--- src/rtl/alu_op_sequencer.sv ---
// Initiator front-end for a combinational ALU: screens requests, holds operands
// for a programmable settle time and returns results in order through a FIFO.
module alu_op_sequencer #(
  parameter int WIDTH       = 32,
  parameter int ALU_LATENCY = 1,
  parameter int FIFO_DEPTH  = 4,
  parameter int TAG_W       = 4
) (
  input  logic               clk,
  input  logic               rst_n,
  input  logic               req_valid,
  output logic               req_ready,
  input  logic [WIDTH-1:0]   req_a,
  input  logic [WIDTH-1:0]   req_b,
  input  logic [3:0]         req_op,
  input  logic [TAG_W-1:0]   req_tag,
  output logic [WIDTH-1:0]   alu_a,
  output logic [WIDTH-1:0]   alu_b,
  output logic [3:0]         alu_opcode,
  input  logic [2*WIDTH-1:0] alu_out,
  input  logic               alu_carry,
  output logic               rsp_valid,
  input  logic               rsp_ready,
  output logic [2*WIDTH-1:0] rsp_result,
  output logic               rsp_carry,
  output logic [TAG_W-1:0]   rsp_tag,
  output logic               rsp_err,
  output logic               busy
);

  localparam int CNT_W  = (ALU_LATENCY > 1) ? $clog2(ALU_LATENCY) : 1;
  localparam int PTR_W  = (FIFO_DEPTH > 1) ? $clog2(FIFO_DEPTH) : 1;
  localparam int FCNT_W = PTR_W + 1;

  typedef enum logic [1:0] {
    IDLE,
    EXEC,
    ERROR
  } state_t;

  state_t state, state_nxt;

  logic [CNT_W-1:0]   lat_cnt;
  logic [TAG_W-1:0]   tag_q;
  logic               accept;
  logic               illegal;
  logic               load_alu;
  logic               load_tag;
  logic               push;
  logic               pop;
  logic [2*WIDTH-1:0] push_result;
  logic               push_carry;
  logic               push_err;

  logic [2*WIDTH-1:0] mem_result [FIFO_DEPTH];
  logic               mem_carry  [FIFO_DEPTH];
  logic [TAG_W-1:0]   mem_tag    [FIFO_DEPTH];
  logic               mem_err    [FIFO_DEPTH];
  logic [PTR_W-1:0]   wr_ptr;
  logic [PTR_W-1:0]   rd_ptr;
  logic [FCNT_W-1:0]  count;
  logic               fifo_full;
  logic               fifo_empty;

  assign fifo_full  = (count == FCNT_W'(FIFO_DEPTH));
  assign fifo_empty = (count == '0);

  // rst_n gates ready so nothing is offered while the block is held in reset.
  assign req_ready = rst_n && (state == IDLE) && !fifo_full;
  assign accept    = req_valid && req_ready;
  assign illegal   = (req_op > 4'd3) || ((req_op == 4'd3) && (req_b == '0));

  always_ff @(posedge clk or negedge rst_n) begin
    if (!rst_n) begin
      state <= IDLE;
    end else begin
      state <= state_nxt;
    end
  end

  always_comb begin
    state_nxt   = state;
    load_alu    = 1'b0;
    load_tag    = 1'b0;
    push        = 1'b0;
    push_result = '0;
    push_carry  = 1'b0;
    push_err    = 1'b0;
    case (state)
      IDLE: begin
        if (accept) begin
          load_tag = 1'b1;
          if (illegal) begin
            state_nxt = ERROR;
          end else begin
            load_alu  = 1'b1;
            state_nxt = EXEC;
          end
        end
      end
      EXEC: begin
        if (lat_cnt == '0) begin
          push        = 1'b1;
          push_result = alu_out;
          push_carry  = alu_carry;
          state_nxt   = IDLE;
        end
      end
      ERROR: begin
        push      = 1'b1;
        push_err  = 1'b1;
        state_nxt = IDLE;
      end
      default: state_nxt = IDLE;
    endcase
  end

  always_ff @(posedge clk or negedge rst_n) begin
    if (!rst_n) begin
      alu_a      <= '0;
      alu_b      <= '0;
      alu_opcode <= '0;
      lat_cnt    <= '0;
      tag_q      <= '0;
    end else begin
      if (load_alu) begin
        alu_a      <= req_a;
        alu_b      <= req_b;
        alu_opcode <= req_op;
        lat_cnt    <= CNT_W'(ALU_LATENCY - 1);
      end else if ((state == EXEC) && (lat_cnt != '0)) begin
        lat_cnt <= lat_cnt - 1'b1;
      end
      if (load_tag) begin
        tag_q <= req_tag;
      end
    end
  end

  // Storage needs no reset: the head is masked to zero whenever count is 0.
  always_ff @(posedge clk) begin
    if (push) begin
      mem_result[wr_ptr] <= push_result;
      mem_carry[wr_ptr]  <= push_carry;
      mem_tag[wr_ptr]    <= tag_q;
      mem_err[wr_ptr]    <= push_err;
    end
  end

  assign pop = !fifo_empty && rsp_ready;

  always_ff @(posedge clk or negedge rst_n) begin
    if (!rst_n) begin
      wr_ptr <= '0;
      rd_ptr <= '0;
      count  <= '0;
    end else begin
      if (push) begin
        wr_ptr <= wr_ptr + 1'b1;
      end
      if (pop) begin
        rd_ptr <= rd_ptr + 1'b1;
      end
      case ({push, pop})
        2'b10:   count <= count + 1'b1;
        2'b01:   count <= count - 1'b1;
        default: count <= count;
      endcase
    end
  end

  assign rsp_valid  = !fifo_empty;
  assign rsp_result = rsp_valid ? mem_result[rd_ptr] : '0;
  assign rsp_carry  = rsp_valid ? mem_carry[rd_ptr]  : 1'b0;
  assign rsp_tag    = rsp_valid ? mem_tag[rd_ptr]    : '0;
  assign rsp_err    = rsp_valid ? mem_err[rd_ptr]    : 1'b0;
  assign busy       = (state != IDLE) || !fifo_empty;

endmodule

--- config.mk ---
export PLATFORM = ihp-sg13g2
export DESIGN_NAME = alu_op_sequencer
export DESIGN_NICKNAME = d
export VERILOG_FILES = /design/src/rtl/alu_op_sequencer.sv
export SDC_FILE = /design/constraint.sdc
export NUM_CORES = 1
export LEC_CHECK = 0
export BUFFER_PORTS_ARGS = -buffer_cell sg13g2_buf_2
export CORE_ASPECT_RATIO = 1.75
export CORE_MARGIN = 20
export CORE_UTILIZATION = 60
export CTS_BUF_LIST = sg13g2_buf_4 sg13g2_buf_8 sg13g2_buf_16
export CTS_CLUSTER_SIZE = 8
export DETAILED_ROUTE_END_ITERATION = 8
export PLACE_DENSITY = 0.93
export SYNTH_ARGS = -nofsm -noshare
export SYNTH_HDL_FRONTEND = slang
export SYNTH_SLANG_ARGS = --single-unit
--- constraint.sdc ---
create_clock -name clk -period 3.25 [get_ports clk]
set_input_delay 0.4875 -clock clk [delete_from_list [all_inputs] [get_ports clk]]
set_output_delay 0.4875 -clock clk [all_outputs]
set_load 0.01 [all_outputs]
--- ihp-sg13g2_excerpts/config.mk ---
# Excerpt of ihp-sg13g2/config.mk
# The design's config.mk overrides what is set with ?=.
export DONT_USE_CELLS += \
sg13g2_lgcp_1 \
sg13g2_sighold \
sg13g2_slgcp_1 \
sg13g2_dfrbp_2
export IO_PLACER_V ?= Metal2
export IO_PLACER_H ?= Metal3
export MIN_ROUTING_LAYER    ?= Metal2
export MAX_ROUTING_LAYER    ?= Metal5
--- ihp-sg13g2_excerpts/tech.lef ---
# Excerpt of ihp-sg13g2/lef/sg13g2_tech.lef
LAYER Metal2
  TYPE ROUTING ;
  DIRECTION VERTICAL ;
  PITCH 0.48 ;
  WIDTH 0.20 ;
END Metal2
LAYER Metal3
  TYPE ROUTING ;
  DIRECTION HORIZONTAL ;
  PITCH 0.42 ;
  WIDTH 0.20 ;
END Metal3
LAYER Metal4
  TYPE ROUTING ;
  DIRECTION VERTICAL ;
  PITCH 0.48 ;
  WIDTH 0.20 ;
END Metal4
LAYER Metal5
  TYPE ROUTING ;
  DIRECTION HORIZONTAL ;
  PITCH 0.42 ;
  WIDTH 0.20 ;
END Metal5
# Excerpt of ihp-sg13g2/lef/sg13g2_stdcell.lef
SITE CoreSite
  CLASS CORE ;
  SIZE 0.48 BY 3.78 ;
END CoreSite
--- ihp-sg13g2_excerpts/setRC.tcl ---
# Excerpt of ihp-sg13g2/setRC.tcl
# Resistance in kohm and capacitance in pF, per um of wire. Final timing uses extracted values instead.
set_layer_rc -layer Metal2 -resistance 2.53519E-03 -capacitance 1.69121E-04
set_layer_rc -layer Metal3 -resistance 1.54329E-03 -capacitance 1.82832E-04
set_layer_rc -layer Metal4 -resistance 6.31424E-04 -capacitance 1.66454E-04
set_layer_rc -layer Metal5 -resistance 6.84051E-04 -capacitance 8.57431E-05
set_wire_rc -signal -resistance 2.07259E-03 -capacitance 1.73072E-04
set_wire_rc -clock -resistance 2.48603E-03 -capacitance 1.44812E-04
--- ihp-sg13g2_excerpts/cells.lib ---
/* Parts of the Liberty data used for synthesis and timing (excerpt, values as in the source).
   Cells: for some kinds of gate, the type with the most instances after synthesis of the first run.
   Some cells of the worst setup path after synthesis of the first run are included. Delay tables
   are given for some arcs of that path. Of an arc's conditions, only those that set its delay on
   the path are kept. Everything else is left out. */
/* ihp-sg13g2/lib/sg13g2_stdcell_typ_1p20V_25C.lib */
library (sg13g2_stdcell_typ_1p20V_25C) {
  delay_model : table_lookup;
  capacitive_load_unit (1,pf);
  leakage_power_unit : "1pW";
  time_unit : "1ns";
  voltage_unit : "1V";
  input_threshold_pct_fall : 50;
  input_threshold_pct_rise : 50;
  nom_temperature : 25;
  nom_voltage : 1.2;
  output_threshold_pct_fall : 50;
  output_threshold_pct_rise : 50;
  slew_lower_threshold_pct_fall : 20;
  slew_lower_threshold_pct_rise : 20;
  slew_upper_threshold_pct_fall : 80;
  slew_upper_threshold_pct_rise : 80;
  operating_conditions (sg13g2_stdcell_typ_1p20V_25C) {
    process : 1;
    temperature : 25;
    voltage : 1.2;
  }
  lu_table_template (TIMING_DELAY_7x7ds1) {
    variable_1 : input_net_transition;
    variable_2 : total_output_net_capacitance;
  }
  cell (sg13g2_buf_2) {
    area : 9.072;
    pin (X) {
      direction : "output";
      function : "A";
      max_capacitance : 0.6;
      timing () {
        related_pin : "A";
        timing_sense : positive_unate;
        timing_type : combinational;
        cell_rise (TIMING_DELAY_7x7ds1) {
          index_1 ("0.0186, 0.0966, 0.174, 0.3294, 0.6408, 1.263, 2.5074");
          index_2 ("0.001, 0.0468, 0.078, 0.1296, 0.216, 0.36, 0.6");
          values ( \
            "0.0560683, 0.126202, 0.169967, 0.241918, 0.362315, 0.562233, 0.895548", \
            "0.0935084, 0.164723, 0.20844, 0.280341, 0.400506, 0.601202, 0.934418", \
            "0.117733, 0.190429, 0.234213, 0.306203, 0.42641, 0.626761, 0.960431", \
            "0.152792, 0.229717, 0.272788, 0.344359, 0.46425, 0.664215, 0.997503", \
            "0.200937, 0.287749, 0.330368, 0.401223, 0.520785, 0.719891, 1.05289", \
            "0.26609, 0.368462, 0.411913, 0.48229, 0.601108, 0.800279, 1.13212", \
            "0.354724, 0.48041, 0.528316, 0.600564, 0.719995, 0.917843, 1.24889" \
          );
        }
      }
    }
    pin (A) {
      direction : "input";
      capacitance : 0.00261926;
    }
  }
  cell (sg13g2_dfrbpq_1) {
    area : 48.9888;
    cell_leakage_power : 510.516;
    pin (Q) {
      direction : "output";
      function : "IQ";
      max_capacitance : 0.3;
    }
    pin (CLK) {
      direction : "input";
      capacitance : 0.00276968;
    }
    pin (D) {
      direction : "input";
      capacitance : 0.00141962;
    }
    pin (RESET_B) {
      direction : "input";
      capacitance : 0.00508666;
    }
    ff (IQ,IQN) {
      clear : "RESET_B'";
      clocked_on : "CLK";
      next_state : "D";
    }
  }
  cell (sg13g2_mux4_1) {
    area : 38.1024;
    pin (X) {
      direction : "output";
      function : "(A0*(!S0*!S1))+(A1*(S0*!S1))+(A2*(!S0*S1))+(A3*(S0*S1))";
      max_capacitance : 0.3;
      timing () {
        related_pin : "S0";
        timing_sense : negative_unate;
        timing_type : combinational;
        when : "(A2 * !A3 * S1)";
        cell_fall (TIMING_DELAY_7x7ds1) {
          index_1 ("0.0186, 0.0966, 0.174, 0.3294, 0.6408, 1.263, 2.5074");
          index_2 ("0.001, 0.0234, 0.039, 0.0648, 0.108, 0.18, 0.3");
          values ( \
            "0.194835, 0.275779, 0.316005, 0.376246, 0.473544, 0.633285, 0.898353", \
            "0.234428, 0.315231, 0.355565, 0.416041, 0.513167, 0.672991, 0.938279", \
            "0.259685, 0.3404, 0.380296, 0.440952, 0.538142, 0.697789, 0.963171", \
            "0.296848, 0.377372, 0.417106, 0.477745, 0.574825, 0.734406, 0.999884", \
            "0.352369, 0.433161, 0.472763, 0.533236, 0.630368, 0.789764, 1.05485", \
            "0.432988, 0.514317, 0.554269, 0.61458, 0.711835, 0.871289, 1.13639", \
            "0.545097, 0.628162, 0.66899, 0.729649, 0.827378, 0.987331, 1.25271" \
          );
        }
      }
    }
    pin (A0) {
      direction : "input";
      capacitance : 0.0027824;
    }
    pin (A1) {
      direction : "input";
      capacitance : 0.00275974;
    }
    pin (A2) {
      direction : "input";
      capacitance : 0.00278105;
    }
    pin (A3) {
      direction : "input";
      capacitance : 0.00284281;
    }
    pin (S0) {
      direction : "input";
      capacitance : 0.00824878;
    }
    pin (S1) {
      direction : "input";
      capacitance : 0.00501805;
    }
  }
  cell (sg13g2_nand2_1) {
    area : 7.2576;
    cell_leakage_power : 81.2456;
    pin (Y) {
      direction : "output";
      function : "!(A*B)";
      max_capacitance : 0.3;
    }
    pin (A) {
      direction : "input";
      capacitance : 0.00288593;
    }
    pin (B) {
      direction : "input";
      capacitance : 0.00297812;
    }
  }
  cell (sg13g2_o21ai_1) {
    area : 9.072;
    cell_leakage_power : 126.64;
    pin (Y) {
      direction : "output";
      function : "!((A1+A2)*B1)";
      max_capacitance : 0.3;
    }
    pin (A1) {
      direction : "input";
      capacitance : 0.00337155;
    }
    pin (A2) {
      direction : "input";
      capacitance : 0.0033406;
    }
    pin (B1) {
      direction : "input";
      capacitance : 0.00320963;
    }
  }
}
# After elaboration in Yosys (flattened, before gate mapping)
# Memories as Yosys holds them, arrays and structs flattened.
# Cells that the tools add are included.
# totals
ff_bits,82
latch_bits,0
mem_bits_rw,280
mem_bits_ro,0
word_cells,69
n_memories,4
# classes
n_addsub,5
mul,0
div,0
order_cmp,1
eq_ne,8
shift,0
muxes,25
n_bitwise,0
n_reduce_logical,17
# memory_table
memory,words,width,rd,rd_ports_with_merged_regs,wr,line,text
mem_result,4,64,1,0,1,55,logic [2*WIDTH-1:0] mem_result [FIFO_DEPTH];
mem_tag,4,4,1,0,1,57,logic [TAG_W-1:0] mem_tag [FIFO_DEPTH];
mem_carry,4,1,1,0,1,56,logic mem_carry [FIFO_DEPTH];
mem_err,4,1,1,0,1,58,logic mem_err [FIFO_DEPTH];
# op_table
operator,count
$mux 64,3
$logic_not 32->1,1
$mux 1,15
$logic_and 1x1->1,6
$mux 2,3
$pmux 3 s2,1
$reduce_bool 2->1,3
$add 2x1->2 const B,2
$eq 2x1->1 const B,2
$eq 2x2->1 const B,2
$eq 4x2->1 const B,1
$gt 4x2->1 const B,1
$mux 4,1
$ne 2x2->1 const B,2
$pmux 2 s2,1
$add 3x1->3 const B,1
$eq 3x3->1 const B,1
$logic_not 3->1,1
$sub 3x1->3 const B,1
$logic_not 1->1,2
$logic_not 2->1,1
$logic_or 1x1->1,2
$pmux 1 s2,1
$reduce_and 2->1,1
$sub 1x1->1 const B,1

# Longest topological paths before layout
# Gate-level depths: netlist of the first run.
# depth
word_depth,7
mapped_depth,8
depth_no_buf,5

# Worst setup path after synthesis of the first run
# No wires, ideal clock.
# synth_timing
kind,reg-to-output
startpoint,register rd_ptr[0]
endpoint,output port rsp_carry
t_arrival_ns,1.028
slack_ns,1.734
stages_incl_launch_ff,5
path_cell_list,dfrbpq_1 > buf_2 > buf_1 > mux4_1 > and2_1
# synth_between
elab_chain_cells,2
# synth_lines
element,line,text
from (decl),60,logic [PTR_W-1:0] rd_ptr;
from (signal assigned),162,rd_ptr <= rd_ptr + 1'b1;
$mem_v2 4x1,n/a,
$mux 1,174,assign rsp_carry = rsp_valid ? mem_carry[rd_ptr] : 1'b0;
to (decl),25,"output logic rsp_carry,"
# No other way between the ends.

# Final worst setup path of the first run
# layout_timing
startpoint,register rd_ptr[0]
endpoint,output port rsp_result[7]
# layout_between
elab_chain_cells,2
# layout_lines
element,line,text
$mem_v2 4x64,n/a,
$mux 64,173,assign rsp_result = rsp_valid ? mem_result[rd_ptr] : '0;
to (decl),24,"output logic [2*WIDTH-1:0] rsp_result,"
# No other way between the ends.

# The excerpt's cells in the synthesized netlist of the first run
# synth_cells_by_type
cell,count,total_area_um2
dfrbpq_1,362,17733.9
nand2_1,339,2460.3
o21ai_1,271,2458.5
mux4_1,70,2667.2
buf_2,23,208.7
types not in the excerpt (27),298,3781.2
all cells,1363,29309.8

# Worst setup path after synthesis of the first run, arc by arc
# No wires, ideal clock.
# synth_launch
kind,reg-to-output
launch_clk_at_ns,0.0000
# synth_path_arcs
cell,arc,edge_in_out,input_slew_ns,fanout,output_load_pF,cell_delay_ns
dfrbpq_1,CLK to Q,rise to rise,0.0000,1,0.0027,0.1522
buf_2,A to X,rise to rise,0.0235,9,0.0357,0.1116
buf_1,A to X,rise to rise,0.0826,10,0.0983,0.3519
mux4_1,S0 to X,rise to fall,0.4060,1,0.0025,0.3158
and2_1,B to X,fall to fall,0.0450,1,0.0100,0.0965
# synth_path_end
t_arrival_ns,1.0281
t_required_ns,2.7625
slack_ns,1.7344

==> metrics, run 1 <==
run status finished clean; CP startpoint kind flip-flop; Max stage delay on crit path 350 ps; drt drc 0; worst setup margin 1019 ps; Tmin final 2231 ps; Crit path buffers/inverters 4; CTS Buffer Depth 3; pins over their fanout limit 0; period utilization 68.65%; post-synthesis cell type with the largest combined area dfrbpq_1; share of cells above drive strength 1 17.27%; largest net degree at the start of global routing 9; Metal3 Wirelength 24930 microns; Setup TNS 0 ps; Hold Path Class flip-flop to flip-flop; GRT Total Usage 12.16%; synth top area cells dfrbpq_1 (61%), mux4_1 (9.1%), nand2_1 (8.4%); critical path's most frequent cell buf_2; hpwl dp 47320 microns; post-synth cell types 32; Critical Path AT 1740 ps; Post-Syn Area per Cell 21.50 sq um; final hold slack 277.7 ps; top cells by count, synth dfrbpq_1 (362), nand2_1 (339), o21ai_1 (271); Tapcells 0; num rows 76; Crit Path Class flip-flop to primary output; DIE HEIGHT 332.4 microns; Syn-to-layout area delta 24.35%; cts hold-fix bufs 0; Max Clk Rate 448.2 MHz; placed cell area 33820 sq um; Levels on crit path 6; clock latency at the later pin of the worst-skew pair 280 ps; Finished Cell Area 36450 sq um; cell count after synthesis 1363; R2R Path Start state[0]$_DFFE_PN0P_; routed wl Metal4 4321 microns; WHS Path Cells 1; Reg clk slew, reported paths 20 ps; vias in the first global route 12730; post-DR vias/cell 6.212; CP top delay family buffers and inverters; CTS buffer count 55; TritonCTS clock tree built; Worst Path Max Fanout 8; FF-to-FF setup slack 1230 ps; Initial Utilization 61.25%; P_leak 1030 nW; Core Box Area 47850 sq um; clock root buffer master buf_16; gpl congestion 0.6399; Total Die Area 68830 sq um; # setup viols final 0; CP endpoint rsp_result[7]; post_cts resized 0; Worst path slowest cell dfrbpq_1; Vias 12630; FF-to-FF path depth 8; CTS H-tree depth 3; WL final 64000 microns; Setup Skew 6.528 ps; Port Buffer Count 281; num ports 282; DR pass1 iterations 5; Post-synth top flop dfrbpq_1; Final Max Tran Viols 0; Post-CTS Setup Bufs 0; Max IR drop VDD 0.01020 V; first-pass GRT wire length 96110 microns; Max Cap Viol 0; Warnings, synthesis 1; FF+latch count, synth 362; grt ovf 0; Die Width 207.1 microns; Worst setup EP type primary output; RSZ-0062 raised after global routing no; count leader, synth dfrbpq_1; PD cells 481.7 nW/um^2; Inserted Diodes 0; CP startpoint rd_ptr[0]$_DFFE_PN0P_; post-synthesis sequential area ratio 60.51%; initial antenna violation count 0; top cell type's share of synthesized area 60.51%; Final ANT Viol Nets 0; Metal2 WL 34680 microns; Finished Core Util 76.17%; FF-to-FF End mem_result[0][49]$_DFFE_PP_; mapped cell area 29310 sq um; Max-slew headroom 82.00%; clock sink total 362; nets@finish 2173; DP Worst Slack 1176 ps; Worst-Margin Slew 451.2 ps; drt wl/cell 31.48 microns; Req. time, crit path 2760 ps; critical path cell sequence buf_2 -> buf_2 -> buf_2 -> mux4_1 -> and2_1 -> buf_2; Initial DRC Count 903; Hold Fails Final Rpt 0
[power by group]
part	internal [mW]	switching, mW	total (mW)
sequential	8.64	0.731	9.37
combinational	2.26	2.01	4.28
clock	2.59	1.31	3.90
[through the flow]
stage | instances | power, mW
floorplan | 1642 | 12.00
detailed placement | 1975 | 13.58
global route | 2033 | 18.20
CTS | 2033 | 17.58
finish | 2033 | 17.56
global placement | 1975 | 13.31
[placed cells by master, fill, tap and decap left out, types with 2 or more instances in the layout]
cell type  netlist  layout
mux4_1          70      70
nor3_1           4       4
a21oi_1          2       2
nand2_1        339     339
xnor2_1          5       5
nor2_1           4       4
dfrbpq_1       362     362
and3_1           4       4
nor2b_1          6       6
nor4_1           6       6
nand3_1          5       5
nand3b_1         3       3
nand2b_1         5       5
buf_2           23     291
buf_1           52     148
mux2_1          81      81
tiehi            1     280
buf_16           2      58
inv_1            8       8
o21ai_1        271     271
and2_1          72      72
[cell type report]
class,count,area [sq um]
multi-input cells,886,10290
inverters,8,43.55
repair buffers,439,3714
flip-flops and latches,362,17730
tie cells,280,2032
fillers,1676,11400
clock buffers,58,2631
[cell families after synthesis]
| logic type | count (synthesis) | share of synthesized area [%] |
|---|---|---|
| DFF | 362 | 60.51 |
| xor gates and xnor gates | 6 | 0.2971 |
| muxes | 151 | 14.11 |
| buffers and inverters | 114 | 4.358 |
| AOI/OAI and AO/OA | 274 | 8.499 |
| and+or+nand+nor | 455 | 12.20 |
| other | 1 | 0.02476 |
[how the worst min path moves through the flow]
stage,endpoint,slack [ps],startpoint
after global routing,alu_opcode[3]$_DFFE_PN0P_,290,alu_opcode[3]$_DFFE_PN0P_
after detailed placement,alu_opcode[3]$_DFFE_PN0P_,270,alu_opcode[3]$_DFFE_PN0P_
after floorplan,mem_err[1]$_DFFE_PP_,260,mem_err[1]$_DFFE_PP_
after global placement,alu_opcode[3]$_DFFE_PN0P_,270,alu_opcode[3]$_DFFE_PN0P_
after CTS,alu_opcode[3]$_DFFE_PN0P_,280,alu_opcode[3]$_DFFE_PN0P_
final,alu_opcode[3]$_DFFE_PN0P_,280,alu_opcode[3]$_DFFE_PN0P_
[per-layer routing]
| metal | share of wire (%) | up-vias | GRT usage [%] |
|---|---|---|---|
| Metal4 | 6.8 | 7 | 1.372 |
| Metal5 | 0.11 | - | 0 |
| Metal1 | - | 6136 | - |
| Metal3 | 39 | 551 | 16.52 |
| Metal2 | 54 | 5936 | 32.47 |
[state kept, by name (all words and copies together) (netlist names), 3 cells and up]
register    cells
mem_err         4
count           3
mem_result    256
alu_b          32
alu_a          32
alu_opcode      4
mem_carry       4
mem_tag        16
tag_q           4
Note: power is estimated with default switching activity, not from simulation.
==> run 2: changes to the inputs <==
--- a/config.mk
+++ b/config.mk
@@ -5,14 +5,15 @@
 export SDC_FILE = /design/constraint.sdc
 export NUM_CORES = 1
 export LEC_CHECK = 0
+export ABC_AREA = 1
 export BUFFER_PORTS_ARGS = -buffer_cell sg13g2_buf_2
 export CORE_ASPECT_RATIO = 1.75
 export CORE_MARGIN = 20
-export CORE_UTILIZATION = 60
+export CORE_UTILIZATION = 51
 export CTS_BUF_LIST = sg13g2_buf_4 sg13g2_buf_8 sg13g2_buf_16
 export CTS_CLUSTER_SIZE = 8
 export DETAILED_ROUTE_END_ITERATION = 8
-export PLACE_DENSITY = 0.93
+export PLACE_DENSITY = 0.84
 export SYNTH_ARGS = -nofsm -noshare
 export SYNTH_HDL_FRONTEND = slang
 export SYNTH_SLANG_ARGS = --single-unit
==> constraint.sdc (replaced) <==
create_clock -name clk -period 1.9 [get_ports clk]
set_input_delay 0.285 -clock clk [delete_from_list [all_inputs] [get_ports clk]]
set_output_delay 0.285 -clock clk [all_outputs]
set_load 0.01 [all_outputs]
==> run 2 against run 1 <==
Power grew 77%; worst setup slack got worse by 830 ps; hold slack worse by 100 ps; sequential cell count unchanged; synthesized cell count increased by 31%; critical path depth rose by 1; combinational power grew 97%; design area up 6.1%; largest power group unchanged.
==> metrics, run 2 <==
run status finished clean; Crit Path Class flip-flop to primary output; grt ovf 0 (unchanged); largest net degree at the start of global routing 9 (unchanged); Syn-to-layout area delta 24.41% (about the same); Crit path buffers/inverters 4 (unchanged); Total Die Area 83110 sq um (+21%); switching power 8.113 mW (+100%); post-synth cell types 24 (-25%); Req. time, crit path 1620 ps (-1140 ps); drt drc 0 (unchanged); CTS buffer count 55 (unchanged); Top Registers mem_result x256, alu_a x32, alu_b x32; top cell type's share of synthesized area 57.03% (-3.5 points); Die Width 226.7 microns (+9.5%); RSZ-0062 raised after global routing no; GRT Total Usage 10.40% (-1.8 points); Initial DRC Count 751 (-17%); flip-flop count of the largest register after layout 256 (unchanged); Max IR drop VDD 0.01419 V (+39%); vias in the first global route 14480 (+14%); Clock Power Share 21.4% (-0.8 points); initial antenna violation count 0 (unchanged); DR pass1 iterations 5 (unchanged); commonest non-fill, non-tap cell in the layout dfrbpq_1; CP startpoint rd_ptr[0]$_DFFE_PN0P_; CTS Buffer Depth 3 (unchanged); Worst Path Max Fanout 7 (-1); switching part of the total power 26.09% (+3.0 points); nets@finish 2638 (+21%); Warnings, synthesis 1 (unchanged); num rows 85 (+12%); DIE HEIGHT 366.7 microns (+10%); fillcell total 2835 (+69%); P_leak 1598 nW (+55%); part of the power in combinational logic 27.1% (+2.7 points); TritonCTS clock tree built; cts hold-fix bufs 0 (unchanged); Tmin final 1710 ps; critical path cell sequence buf_1 -> buf_1 -> buf_1 -> a21oi_1 -> o21ai_1 -> a21oi_1 -> buf_2; Levels on crit path 7 (+1); R2R Path Start count[0]$_DFFE_PN0P_; Port Buffer Count 281 (unchanged); Vias 14510 (+15%); Final ANT Viol Nets 0 (unchanged); Hold Fails Final Rpt 0 (unchanged); post-DR vias/cell 5.807 (-6.5%); pins over their fanout limit 0 (unchanged); Max-slew headroom 88.75% (+6.7 points); Max stage delay on crit path 220 ps (-130 ps); period utilization 90.02%; Final Max Tran Viols 0 (unchanged); Global Route Metal4 Usage 0.08977% (-1.3 points); CP startpoint kind flip-flop; GR Layer Usage Metal3 15.53% (-0.99 points); gpl congestion 0.6290 (-1.7%); count leader, synth dfrbpq_1; Critical Path AT 1430 ps (-310 ps); Metal2 GRT Util 27.29% (-5.2 points); CTS H-tree depth 3 (unchanged); Worst setup EP type primary output; Max Cap Viol 0 (unchanged); WL final 65940 microns (+3.0%); first-pass GRT wire length 101500 microns (+5.6%); Worst-Margin Slew 282.2 ps (-169.1 ps); top cells by count, synth dfrbpq_1 (362), a21oi_1 (336), nand2_1 (171); Post-synth top flop dfrbpq_1; CP endpoint rsp_result[41]; hpwl dp 52140 microns (+10%); synth top area cells dfrbpq_1 (57%), a21oi_1 (9.8%), mux2_1 (7.6%); drt wl/cell 26.40 microns (-16%); mapped cell area 31100 sq um (+6.1%); Initial Utilization 51.97% (-9.3 points); # setup viols final 0 (unchanged); Post-Syn Area per Cell 17.38 sq um (-19%); Reg clk slew, reported paths 20 ps (about the same); share of cells above drive strength 1 15.81% (-1.5 points); Inserted Diodes 0 (unchanged); Max Clk Rate 584.7 MHz; post-synthesis cell type with the largest combined area dfrbpq_1; worst setup margin 189.6 ps (-829.2 ps); sequential share of power 51.5% (-1.9 points); FF+latch count, synth 362 (unchanged); Top reg by flops mem_result; Setup Skew 6.937 ps (+0.4091 ps); Worst path slowest cell dfrbpq_2; FF-to-FF End alu_a[18]$_DFFE_PN0P_; FF-to-FF setup slack 390 ps (-840 ps); Setup TNS 0 ps (unchanged); critical path's most frequent cell buf_1; post-synthesis sequential area ratio 57.03% (-3.5 points); DP Worst Slack 281.2 ps (-894.3 ps); num ports 282 (unchanged); final hold slack 177.4 ps (-100.3 ps); most frequent cells in the layout dfrbpq_1 (360), a21oi_1 (336), buf_2 (311), tiehi (280), buf_1 (195); WHS Path Cells 3 (+2); clock sink total 362 (unchanged); Core Box Area 59840 sq um (+25%); CP top delay family buffers and inverters; clock latency at the later pin of the worst-skew pair 280 ps (about the same); cell internal pwr 22.98 mW (+70%); cell count after synthesis 1789 (+31%); layer with the highest usage Metal2; Tapcells 0 (unchanged); FF-to-FF path depth 8 (unchanged); clock root buffer master buf_16; Hold Path Class primary input to flip-flop; PD cells 803.8 nW/um^2 (+67%)
[run 2: changes by cell type after synthesis, moves of 66 or more]
cell | before | now
o21ai_1 | 271 | 163
mux4_1 | 70 | 0
nor2_1 | 4 | 151
and2_1 | 72 | 1
nand4_1 | 1 | 67
nand2_1 | 339 | 171
inv_1 | 8 | 156
a21oi_1 | 2 | 336
[run 2: power groups by stage]
| stage | Combinational (mW) | Sequential [mW] | Clock (mW) |
|---|---|---|---|
| 2_1_floorplan | 4.87 | 15.9 | 0 |
| 3_5_place_dp | 8.37 | 16.1 | 0 |
| 3_3_place_gp | 8.11 | 16.0 | 0 |
| 6_report | 8.43 | 16.0 | 6.65 |
| 5_1_grt | 9.36 | 16.2 | 6.95 |
| 4_1_cts | 8.49 | 16.0 | 6.70 |
[run 2: worst min-delay path by stage]
stage                                    startpoint                        end
after floorplan                count[2]$_DFFE_PN0P_       count[2]$_DFFE_PN0P_
after global placement    alu_opcode[2]$_DFFE_PN0P_  alu_opcode[2]$_DFFE_PN0P_
after detailed placement  alu_opcode[2]$_DFFE_PN0P_  alu_opcode[2]$_DFFE_PN0P_
after CTS                                req_tag[2]       tag_q[2]$_DFFE_PN0P_
after global routing                     req_tag[3]       tag_q[3]$_DFFE_PN0P_
final                                    req_tag[2]       tag_q[2]$_DFFE_PN0P_
[run 2: cells by family (layout without fill, tap and decap cells)]
kind of cell,Yosys count,count (layout),share of synthesized area [%]
compound gates,499,499,14.56
flops,362,362,57.03
buf+inv,299,729,7.544
xor+xnor,7,7,0.3267
other cells,1,280,0.02334
simple gates,491,491,12.94
mux,130,130,7.585
[run 2: timing repair]
item / 4_1_cts / 5_1_grt
resized for setup: 3 / 8
setup buffers: 0 / 0
endpoints found under the setup margin: 12 / 28
[run 2: layout make-up]
| cell class | count | area (sq um) | share of cell area [%] |
|---|---|---|---|
| sequential | 362 | 17740 | 45.85 |
| timing repair buffer | 514 | 4407 | 11.39 |
| inverter | 157 | 869.1 | 2.247 |
| multi-input combinational | 1127 | 11010 | 28.46 |
| tie | 280 | 2032 | 5.253 |
| clock buffer | 58 | 2631 | 6.800 |
[run 2: through the flow]
| step | instance area (sq um) | utilization (%) | instances | power, mW |
|---|---|---|---|---|
| 6_report | 38690 | 64.65 | 2498 | 31.09 |
| 5_1_grt | 38690 | 64.65 | 2498 | 32.54 |
| 4_1_cts | 38670 | 64.62 | 2498 | 31.20 |
| 3_5_place_dp | 36030 | 60.22 | 2440 | 24.45 |
| 3_3_place_gp | 36030 | 60.22 | 2440 | 24.07 |
| 2_1_floorplan | 33120 | - | 2068 | 20.74 |
[run 2: per-layer routing]
| metal | wire length [microns] | vias up |
|---|---|---|
| Metal1 | - | 7430 |
| Metal2 | 35190 | 6593 |
| Metal3 | 28090 | 480 |
| Metal4 | 2624 | 2 |
| Metal5 | 34 | - |
[run 2: worst reg2reg max path: stages (launching register included)]
cell	delay (ps)
dfrbpq_1	250
nor3_1	100
nor3_2	90
and2_1	160
buf_1	180
buf_1	200
buf_1	190
nand4_1	150
nand2_1	60
